File: src/rtl/hazard_scoreboard.sv
// N-way ID-stage hazard detector and forwarding-select unit with private EX/MEM dest shadows.
// Combinational decisions, zero latency; optional stats counters under HAZ_STATS_EN.
module hazard_scoreboard #(
  parameter int WAYS  = 3,
  parameter int REG_W = 5,
  parameter int FW    = 2 + $clog2(WAYS)
) (
  input  logic                          clock,
  input  logic                          reset_n,
  input  logic [WAYS-1:0]               id_valid,
  input  logic [WAYS*REG_W-1:0]         id_rs1,
  input  logic [WAYS*REG_W-1:0]         id_rs2,
  input  logic [WAYS-1:0]               id_rs1_used,
  input  logic [WAYS-1:0]               id_rs2_used,
  input  logic [WAYS*REG_W-1:0]         id_dest,
  input  logic [WAYS-1:0]               id_wr,
  input  logic [WAYS-1:0]               id_rd_mem,
  input  logic                          stall_in,
  input  logic                          flush,
  output logic [$clog2(WAYS+1)-1:0]     issue_count,
  output logic [WAYS*FW-1:0]            fwd_a,
  output logic [WAYS*FW-1:0]            fwd_b,
  output logic                          load_use
`ifdef HAZ_STATS_EN
  ,
  output logic [31:0]                   rollback_cnt,
  output logic [31:0]                   load_use_cnt
`endif
);

  localparam int CW = $clog2(WAYS+1);

  logic [WAYS-1:0]            ex_vld, ex_wr, ex_ld;
  logic [WAYS-1:0]            mem_vld, mem_wr, mem_ld;
  logic [WAYS-1:0][REG_W-1:0] ex_dest, mem_dest;

  logic [WAYS-1:0] blocked;
  logic [WAYS-1:0] lu_way;

  function automatic logic hit(input logic used, input logic pv, input logic pwr,
                               input logic [REG_W-1:0] pd, input logic [REG_W-1:0] src);
    return used & pv & pwr & (pd == src) & (pd != '0);
  endfunction

  function automatic logic [FW-1:0] fsel(input logic [1:0] st, input int k);
    logic [FW-1:0] f;
    f = FW'(st) << (FW - 2);
    f = f | FW'(k);
    return f;
  endfunction

  // Per-way blocking reasons: invalid, intra-bundle RAW, load-use against EX.
  always_comb begin
    blocked = '0;
    lu_way  = '0;
    for (int i = 0; i < WAYS; i++) begin
      blocked[i] = ~id_valid[i];
      for (int j = 0; j < i; j++) begin
        if (hit(id_rs1_used[i], id_valid[j], id_wr[j], id_dest[j*REG_W +: REG_W], id_rs1[i*REG_W +: REG_W]) ||
            hit(id_rs2_used[i], id_valid[j], id_wr[j], id_dest[j*REG_W +: REG_W], id_rs2[i*REG_W +: REG_W]))
          blocked[i] = 1'b1;
      end
      for (int k = 0; k < WAYS; k++) begin
        if (hit(id_rs1_used[i], ex_vld[k], ex_wr[k] & ex_ld[k], ex_dest[k], id_rs1[i*REG_W +: REG_W]) ||
            hit(id_rs2_used[i], ex_vld[k], ex_wr[k] & ex_ld[k], ex_dest[k], id_rs2[i*REG_W +: REG_W]))
          lu_way[i] = 1'b1;
      end
      blocked[i] = blocked[i] | lu_way[i];
    end
  end

  always_comb begin
    issue_count = CW'(WAYS);
    for (int i = WAYS - 1; i >= 0; i--) begin
      if (blocked[i]) issue_count = CW'(i);
    end
    load_use = 1'b0;
    for (int i = 0; i < WAYS; i++) begin
      if ((CW'(i) == issue_count) && id_valid[i] && lu_way[i]) load_use = 1'b1;
    end
  end

  // Later assignments win: MEM then EX, each scanned oldest to youngest way.
  always_comb begin
    logic [FW-1:0] sa, sb;
    fwd_a = '0;
    fwd_b = '0;
    for (int i = 0; i < WAYS; i++) begin
      sa = '0;
      sb = '0;
      for (int k = 0; k < WAYS; k++) begin
        if (hit(id_rs1_used[i], mem_vld[k], mem_wr[k], mem_dest[k], id_rs1[i*REG_W +: REG_W])) sa = fsel(2'b10, k);
        if (hit(id_rs2_used[i], mem_vld[k], mem_wr[k], mem_dest[k], id_rs2[i*REG_W +: REG_W])) sb = fsel(2'b10, k);
      end
      for (int k = 0; k < WAYS; k++) begin
        if (!ex_ld[k] && hit(id_rs1_used[i], ex_vld[k], ex_wr[k], ex_dest[k], id_rs1[i*REG_W +: REG_W])) sa = fsel(2'b01, k);
        if (!ex_ld[k] && hit(id_rs2_used[i], ex_vld[k], ex_wr[k], ex_dest[k], id_rs2[i*REG_W +: REG_W])) sb = fsel(2'b01, k);
      end
      if (CW'(i) < issue_count) begin
        fwd_a[i*FW +: FW] = sa;
        fwd_b[i*FW +: FW] = sb;
      end
    end
  end

  always_ff @(posedge clock or negedge reset_n) begin
    if (!reset_n) begin
      ex_vld   <= '0;
      ex_wr    <= '0;
      ex_ld    <= '0;
      ex_dest  <= '0;
      mem_vld  <= '0;
      mem_wr   <= '0;
      mem_ld   <= '0;
      mem_dest <= '0;
    end else if (flush) begin
      ex_vld  <= '0;
      mem_vld <= '0;
    end else if (!stall_in) begin
      mem_vld  <= ex_vld;
      mem_wr   <= ex_wr;
      mem_ld   <= ex_ld;
      mem_dest <= ex_dest;
      for (int k = 0; k < WAYS; k++) begin
        ex_vld[k]  <= (CW'(k) < issue_count);
        ex_dest[k] <= id_dest[k*REG_W +: REG_W];
      end
      ex_wr <= id_wr;
      ex_ld <= id_rd_mem;
    end
  end

`ifdef HAZ_STATS_EN
  logic [CW-1:0] n_valid;

  always_comb begin
    n_valid = '0;
    for (int i = 0; i < WAYS; i++) n_valid = n_valid + CW'(id_valid[i]);
  end

  always_ff @(posedge clock or negedge reset_n) begin
    if (!reset_n) begin
      rollback_cnt <= '0;
      load_use_cnt <= '0;
    end else if (!stall_in) begin
      if ((issue_count < n_valid) && (rollback_cnt != '1)) rollback_cnt <= rollback_cnt + 32'd1;
      if (load_use && (load_use_cnt != '1)) load_use_cnt <= load_use_cnt + 32'd1;
    end
  end
`endif

endmodule

File: config.mk
export PLATFORM = ihp-sg13g2
export DESIGN_NAME = hazard_scoreboard
export DESIGN_NICKNAME = d
export VERILOG_FILES = /design/src/rtl/hazard_scoreboard.sv
export SDC_FILE = /design/constraint.sdc
export NUM_CORES = 1
export LEC_CHECK = 0
export ABC_CLOCK_PERIOD_IN_PS = 1380
export BUFFER_PORTS_ARGS = -buffer_cell sg13g2_buf_2
export CAP_MARGIN = 20
export CORE_MARGIN = 18
export CORE_UTILIZATION = 54
export DETAILED_ROUTE_END_ITERATION = 10
export GPL_ROUTABILITY_DRIVEN = 1
export PLACE_DENSITY = 0.79
export SYNTH_ARGS = -nofsm -noshare
export SYNTH_HDL_FRONTEND = slang
export SYNTH_SLANG_ARGS = --single-unit
export TNS_END_PERCENT = 100
File: constraint.sdc
create_clock -name clock -period 1.38 [get_ports clock]
set_input_delay 0.138 -clock clock [delete_from_list [all_inputs] [get_ports clock]]
set_output_delay 0.138 -clock clock [all_outputs]
set_load 0.05 [all_outputs]
* Yosys cells after proc, flatten, opt, wreduce, memory -nomap -nowiden *
Index checks and enable logic that the tools add are counted.

word-level totals
  bits in registers = 45
  input port bits = 64
  output and inout port bits = 27

operators by class
  magnitude comparators = 3
  equality and inequality tests = 45
  mux-type cells = 64
  bitwise operators = 233
  reduce and logical (&&, ||, !) cells = 49

operators with widths
  kind                number
  $and 1x1->1         225
  $eq 5x5->1          42
  $mux 4              42
  $reduce_bool 5->1   8
  $logic_and 1x1->1   24
  $mux 1              16
  $logic_or 1x1->1    12
  $mux 3              4
  $not 1->1           5
  $lt 1x2->1 const A  2
  $mux 2              2
  $logic_not 1->1     3
  $or 1x1->1          3
  $eq 1x2->1 const A  1
  $eq 2x2->1 const A  1
  $logic_not 2->1     1
  $lt 2x2->1 const A  1
  $ne 2x1->1 const B  1
  $reduce_and 2->1    1

* Depth between registers and ports, before layout *
Gate-level depths: netlist of run 1.

  depth in word-level cells = 18
  gate-level depth with buffers = 9

* Least setup slack after synthesis of run 1 *
Ideal clock, no wire load.

  path kind = register -> output
  start = reg ex_dest[3] in the netlist's numbering
  end = out fwd_a[4]
  arrival time = 1.687 ns
  required time = 1.242 ns
  setup slack = -0.445 ns
  cell stages (with the launch flop) = 10
  path buffers = 2
  path through = dfrbpq_1 buf_16 nor4_2 a21oi_2 and4_2 o21ai_1 and4_2 nand2_2 buf_4 nor3_1

on the way
  word-level cells in the longest chain between the ends = 13

ends and longest elaborated chain
  what                              line  RTL
  start: declaration                35    logic [WAYS-1:0][REG_W-1:0] ex_dest, mem_dest;
  start signal: indexed assignment  126   ex_dest[k] <= id_dest[k*REG_W +: REG_W];
  $eq 5x5->1                        42    return used & pv & pwr & (pd == src) & (pd != '0);
  $and 1x1->1 (2 in a row)          42
  $logic_or 1x1->1                  64    if (hit(id_rs1_used[i], ex_vld[k], ex_wr[k] & ex_ld[k], ex_dest[k], id_rs1[i*REG_W +: REG_W]) ||
  $mux 1 (3 in a row)               64
  $or 1x1->1                        68    blocked[i] = blocked[i] | lu_way[i];
  $mux 1                            75    if (blocked[i]) issue_count = CW'(i);
  $mux 2 (2 in a row)               75
  $lt 1x2->1                        99    if (CW'(i) < issue_count) begin
  $mux 4 (*)                        99
  end: declaration                  21    output logic [WAYS*FW-1:0] fwd_a,

Mark *: on every way between the ends. The rest lies on a longest branch, timed or not.

* Worst setup path after layout of run 1 *
  start = reg ex_dest[0] in the netlist's numbering
  end = out fwd_a[7]

The elaborated chain is that of the path after synthesis.

==> impl_metrics.toml, run 1 <==
[pwr]
power.leakage_nw = 387
irDropWorstVdd_mv = 5.62
p_per_area_nw_per_um2 = 382

[floorplan]
io_pins = 91
tap_cells = 0
core_um2 = 16700
die_h_um = 167
initial_core_util_pct = 55.2
die_area_um2 = 27800
fp-row-count = 34
die_w_um = 167

[placed_design]
io_buffers = 90
gp_congestion = 0.580
dp_hpwl_mm = 22.6
post-place-cells = 862

[synthesis]
syn_area_um2 = 9230
yosysSeqAreaShare_pct = 23.9
yosys.area_share.simple_pct = 22.3
synth_top_area_share_pct = 26.4
syn-num-nets = 700
yosys.cell_types.count = 33
ys_ff_latch = 45
synth_xor_area_share_pct = 33.0
syn_inst = 636
synth.avg_cell_area_um2 = 14.5
yosys-top-cells-area = "xor2_1 26%, dfrbpq_1 24%, xnor2_1 6.6%"
synth_compound_area_share_pct = 5.33
synth_mux_area_share_pct = 6.53
yosysTopAreaCell = "xor2_1"
yosys_warnings = 1
synth_comb_area_leader = "XOR/XNOR gates"

[routing]
drt_iter0_drc = 635
avgRoutedWirePerCell_um = 34.2
metal2_length_mm = 14.3
totalWireLength_mm = 30.6
detail-route-antenna-nets = 0
dr_wl_metal3_mm = 12.0
drc = 0
vias = 6136
viasPerCell = 6.86
first_pass_iters = 5
metal4_length_mm = 4.22

[clocking]
clk_pin_slew_ns = 0.05
cts.sinks = 45
cts-root-buf = "buf_4"
htreeDepth = 3
ctsHoldBuffers = 0
cts_made_buffers = 9
cts_tree = "built"
clk_latency_ns = 0.24
clock_path_buffers = 2

[timing]
finalMaxSlewViolations = 0
max_slew.worst_pin.slew_ns = 0.270
whs_ns = 0.0679
period_needed_ns = 1.97
finalSetupViolCount = 30
drv_fanout = 0
hold_viol_final = 0
fmaxAchievable_ghz = 0.509
fin_ws_ns = -0.585
max_slew_margin_pct = 89.2
rsz0062_at_grt = "true"
period_share_pct = 142
clock_skew_ns = 0.0100

[cells_and_area]
diodes = 0
syn_to_final_growth_pct = 33.4
fin_util_pct = 73.6
fin_nets = 958
regArea_um2 = 2230
layout_commonest_cell = "buf_1"
multi_input_area_um2 = 6450
layout-drive-gt1-share_pct = 26.1
fill_cells = 701
most-common-layout-cells = "180 x buf_1, 168 x xor2_1, 84 x buf_2"
finalNonFillerCells = 895

[worst_setup_path]
start_kind = "flip-flop"
arrival_ns = 1.83
worstRegToRegCells = 14
cp-end-kind = "output pin"
worst_ep_required_time_ns = 1.24
path_max_fanout = 6
critPathKind = "flip-flop to output pin"

[hold_path]
min_path_cells = 2
hp-class = "input pin to flip-flop"

[global_route]
overflow = 0
antenna_found_initial = 0
grt_pass1_vias = 5750
grt_pass1_wl_mm = 43.5
track_usage_pct = 13.9
grt_max_degree = 9

[flow_run]
drv_cap = 0

[outcome]
status = "complete, but fails checks"
violations = "setup timing"
[power by group]
group	internal, W	total (W)	switching, W
Sequential	0.00202	0.00223	0.000212
Clock	0.000247	0.000568	0.000320
Combinational	0.000953	0.00190	0.000950
[state kept, by name, summed over array words and instances, names as in the netlist]
register / cells
ex_dest: 15
ex_ld: 3
ex_vld: 3
mem_wr: 3
mem_vld: 3
mem_dest: 15
ex_wr: 3
[critical path, cell delays in order, from the launching register on]
cell and delay, ns:
dfrbpq_2 0.21, nor4_2 0.21, a21oi_2 0.13, and4_2 0.13, o21ai_1 0.16, and4_2 0.23, buf_1 0.09, nand2_2 0.08
buf_8 0.10, nor3_2 0.13, buf_8 0.12
[logic make-up (layout without fill, tap and decap cells)]
kind of cell    after synthesis  count (layout)
xor+xnor                    210             210
simple gates                202             202
buf+inv                      94             353
compound gates               52              52
flops                        45              45
mux                          33              33
[stage by stage]
step | instance area (um^2) | total power, W | TNS [ns] | setup slack, ns
after floorplan | 9340 | 0.00328 | -2.78 | -0.252
after global placement | 11300 | 0.00377 | -5.37 | -0.252
after detailed placement | 11300 | 0.00387 | -7.10 | -0.304
after CTS | 12100 | 0.00450 | -11.47 | -0.470
after global routing | 12300 | 0.00486 | -17.66 | -0.683
final | 12300 | 0.00470 | -14.72 | -0.585
[layout make-up]
cell class,count,area share (%)
clock buffers,9,1.06
clock inverters,3,0.133
inverters,13,0.590
multi-input cells,497,52.4
flip-flops and latches,45,18.1
repair buffers,328,27.7
[timing repair]
action / 4_1_cts / 5_1_grt
resized for setup: 83 / 29
cloned: 0 / 0
pin swaps: 16 / 25
setup buffers: 12 / 11
hold endpoints to repair: 0 / 0
setup endpoints to repair: 30 / 30
[Yosys cell counts, drive strengths merged]
cell type  instances
a21o               2
dfrbpq            45
nand4             13
nand3             14
and4              14
nand2b             9
o21ai             23
xor2             168
nor3              20
nor2b             14
nand2             24
and2              12
inv               13
nor4              51
xnor2             42
nor2              19
a21oi             26
nand3b             3
buf               81
mux2              33
a22oi              1
and3               9
[per-layer routing]
metal | share of wire [%] | track usage, % | up-vias
Metal3 | 39 | 19.4 | 577
Metal2 | 47 | 36.6 | 2852
Metal1 | - | - | 2684
Metal5 | 0.59 | 0 | -
Metal4 | 14 | 1.89 | 23
[final timing paths]
check	end	start	slack, ns
hold / removal	mem_vld[0]	flush	0.07
min in group asynchronous	mem_dest[10]	reset_n	0.14
setup reg to reg	ex_vld[0]	ex_dest[0]	-0.50
max in group asynchronous	mem_wr[0]	reset_n	0.79
setup / recovery	fwd_a[7]	ex_dest[0]	-0.59
hold reg to reg	mem_vld[2]	mem_vld[2]	0.31
Note: power is estimated with default switching activity, not from simulation.
==> inputs of run 2 (changes only) <==
--- a/config.mk
+++ b/config.mk
@@ -5,14 +5,15 @@
 export SDC_FILE = /design/constraint.sdc
 export NUM_CORES = 1
 export LEC_CHECK = 0
+export ABC_AREA = 1
 export ABC_CLOCK_PERIOD_IN_PS = 1380
 export BUFFER_PORTS_ARGS = -buffer_cell sg13g2_buf_2
 export CAP_MARGIN = 20
 export CORE_MARGIN = 18
-export CORE_UTILIZATION = 54
+export CORE_UTILIZATION = 55
 export DETAILED_ROUTE_END_ITERATION = 10
 export GPL_ROUTABILITY_DRIVEN = 1
-export PLACE_DENSITY = 0.79
+export PLACE_DENSITY = 0.8
 export SYNTH_ARGS = -nofsm -noshare
 export SYNTH_HDL_FRONTEND = slang
 export SYNTH_SLANG_ARGS = --single-unit
==> run 2 against run 1 <==
  * The run still ends with setup timing unresolved
  * Sequential power decreased by 5%
  * Clock-buffer cell count unchanged
  * Non-clock buffer count is 54 higher
  * Clock skew is 0.0088 ns higher
  * Utilization up 3.5 points
  * Register-to-register slack better by 0.31 ns
  * Via count grew 21%
  * Cell area grew 13%
  * Total power decreased by 2.0%
  * Combinational power is essentially flat
==> impl_metrics.toml, run 2 <==
[synthesis]
syn_inst = 847
syn-num-nets = 911
yosys_warnings = 1
synth-main-ff-cell = "dfrbpq_1"
ys_ff_latch = 45
synth.avg_cell_area_um2 = 12.1
yosysTopAreaCell = "dfrbpq_1"
syn_area_um2 = 10300
yosys-top-cells-area = "dfrbpq_1 21%, xor2_1 15%, xnor2_1 11%"
synth_most_common_cell = "nand2_1"
synth_top_area_share_pct = 21.5
yosys.cell_types.count = 30
yosysSeqAreaShare_pct = 21.5
synth_common_cells = "126 x nand2_1, 103 x xor2_1, 76 x nor2_1"

[cells_and_area]
diodes = 0
syn_to_final_growth_pct = 35.5
top_regs = "ex_dest: 15 flops, mem_dest: 15 flops"
final_area_um2 = 13900
multi_input_area_um2 = 6920
fin_nets = 1223
layout_commonest_cell = "buf_1"
most-common-layout-cells = "213 x buf_1, 112 x nand2_1, 103 x xor2_1"
fill_cells = 725
fin_util_pct = 77.1
layout-drive-gt1-share_pct = 24.0
regArea_um2 = 2240

[global_route]
antenna_found_initial = 0
grt_max_degree = 9
grt_pass1_vias = 6753
overflow = 0
track_usage_pct = 14.2
grt_pass1_wl_mm = 47.1

[timing]
fmaxAchievable_ghz = 0.515
hold_viol_final = 0
max_slew.worst_pin.slew_ns = 0.521
finalMaxSlewViolations = 0
max_slew_margin_pct = 79.2
clock_skew_ns = 0.0188
period_needed_ns = 1.94
finalSetupViolCount = 30
rsz0062_at_grt = "true"
fin_ws_ns = -0.563
drv_fanout = 0
tns_ns = -12.16
period_share_pct = 141

[routing]
avgRoutedWirePerCell_um = 30.4
drt_iter0_drc = 708
detail-route-antenna-nets = 0
first_pass_iters = 4
drc = 0
vias = 7441
viasPerCell = 6.41
totalWireLength_mm = 35.2

[floorplan]
fp-row-count = 35
die_area_um2 = 29800
tap_cells = 0
core_um2 = 18000
io_pins = 91
die_h_um = 173
initial_core_util_pct = 56.9
die_w_um = 173

[placed_design]
gp_congestion = 0.569
dp_hpwl_mm = 24.3
io_buffers = 90
place_area_um2 = 12400

[worst_setup_path]
crit-reg2reg-launch = "ex_dest[3]"
start_kind = "flip-flop"
arrival_ns = 1.80
worstRegToRegCells = 15
r2r_slack_ns = -0.19
r2r_end = "ex_vld[0]"
critPathKind = "flip-flop to output pin"
timing.critical_path.from = "ex_dest[1]"
crit_path_end = "fwd_b[10]"
worst_ep_required_time_ns = 1.24
cp-end-kind = "output pin"
path_max_fanout = 4

[clocking]
htreeDepth = 3
clk_pin_slew_ns = 0.07
cts-root-buf = "buf_4"
cts_tree = "built"
ctsHoldBuffers = 0
cts_made_buffers = 9
clock_path_buffers = 2
cts.sinks = 45
clk_latency_ns = 0.25

[outcome]
status = "complete, but fails checks"
violations = "setup timing"

[hold_path]
hp-class = "input pin to flip-flop"

[pwr]
p_per_area_nw_per_um2 = 332
irDropWorstVdd_mv = 10.1
power.leakage_nw = 393

[flow_run]
drv_cap = 0
[run 2: logic make-up after synthesis]
kind of cell / count (synthesis) / synth area share [%]
compound gates: 78 / 7.19
flops: 45 / 21.5
mux: 2 / 0.354
simple gates: 390 / 32.7
buf+inv: 154 / 13.1
xor+xnor: 178 / 25.2
[run 2: through the flow]
stage | instances | total power, W | setup slack (ns) | hold WS [ns]
2_1_floorplan | 847 | 0.00316 | -0.351 | 0.235
3_3_place_gp | 1109 | 0.00364 | -0.176 | 0.291
3_5_place_dp | 1109 | 0.00369 | -0.264 | 0.303
4_1_cts | 1141 | 0.00433 | -0.383 | 0.0431
5_1_grt | 1160 | 0.00479 | -0.681 | 0.0376
6_report | 1160 | 0.00461 | -0.563 | 0.0464
[run 2: routing by layer]
metal	global-route usage, %	vias up	routed length (um)	share of wire (%)
Metal2	34.3	3378	14900	42
Metal3	21.4	711	14000	40
Metal1	-	3333	-	-
Metal5	0	-	153	0.43
Metal4	2.68	19	6170	18
[run 2: power by group]
| part | switching (W) | total, W | internal (W) |
|---|---|---|---|
| Combinational | 0.000997 | 0.00190 | 0.000898 |
| Sequential | 0.000155 | 0.00212 | 0.00196 |
| Clock | 0.000350 | 0.000598 | 0.000248 |
| Total | 0.00150 | 0.00461 | 0.00311 |
[run 2: how the worst min path moves through the flow]
stage / from / end / cells after the start
after CTS: id_wr[2] / ex_wr[2] / 3
after detailed placement: mem_vld[0] / mem_vld[0] / 2
after global routing: id_rd_mem[1] / ex_ld[1] / 3
after floorplan: reset_n / ex_dest[0] / 0
after global placement: mem_vld[0] / mem_vld[0] / 2
final: id_rd_mem[1] / ex_ld[1] / 3
[run 2: what timing repair did]
item	CTS	global route
gates resized for setup	96	65
endpoints found under the setup margin	30	30
setup buffers	22	27
pin swaps	21	40
[run 2: critical path, cell delays in order (launching register included)]
cell and delay, ns:
dfrbpq_2 0.24, buf_2 0.13, xor2_1 0.13, nor3_1 0.15, nand4_1 0.16, buf_1 0.10
buf_1 0.06, buf_1 0.07, nand2b_2 0.12, and3_1 0.12, nor3_2 0.15, buf_8 0.13
[run 2: area by class of cell]
cell class | instances | share of cell area [%]
Inverter | 73 | 3.23
Timing Repair Buffer | 382 | 29.9
Clock buffer | 9 | 0.939
Clock inverter | 3 | 0.117
Sequential cell | 45 | 16.1
Multi-Input combinational cell | 648 | 49.8
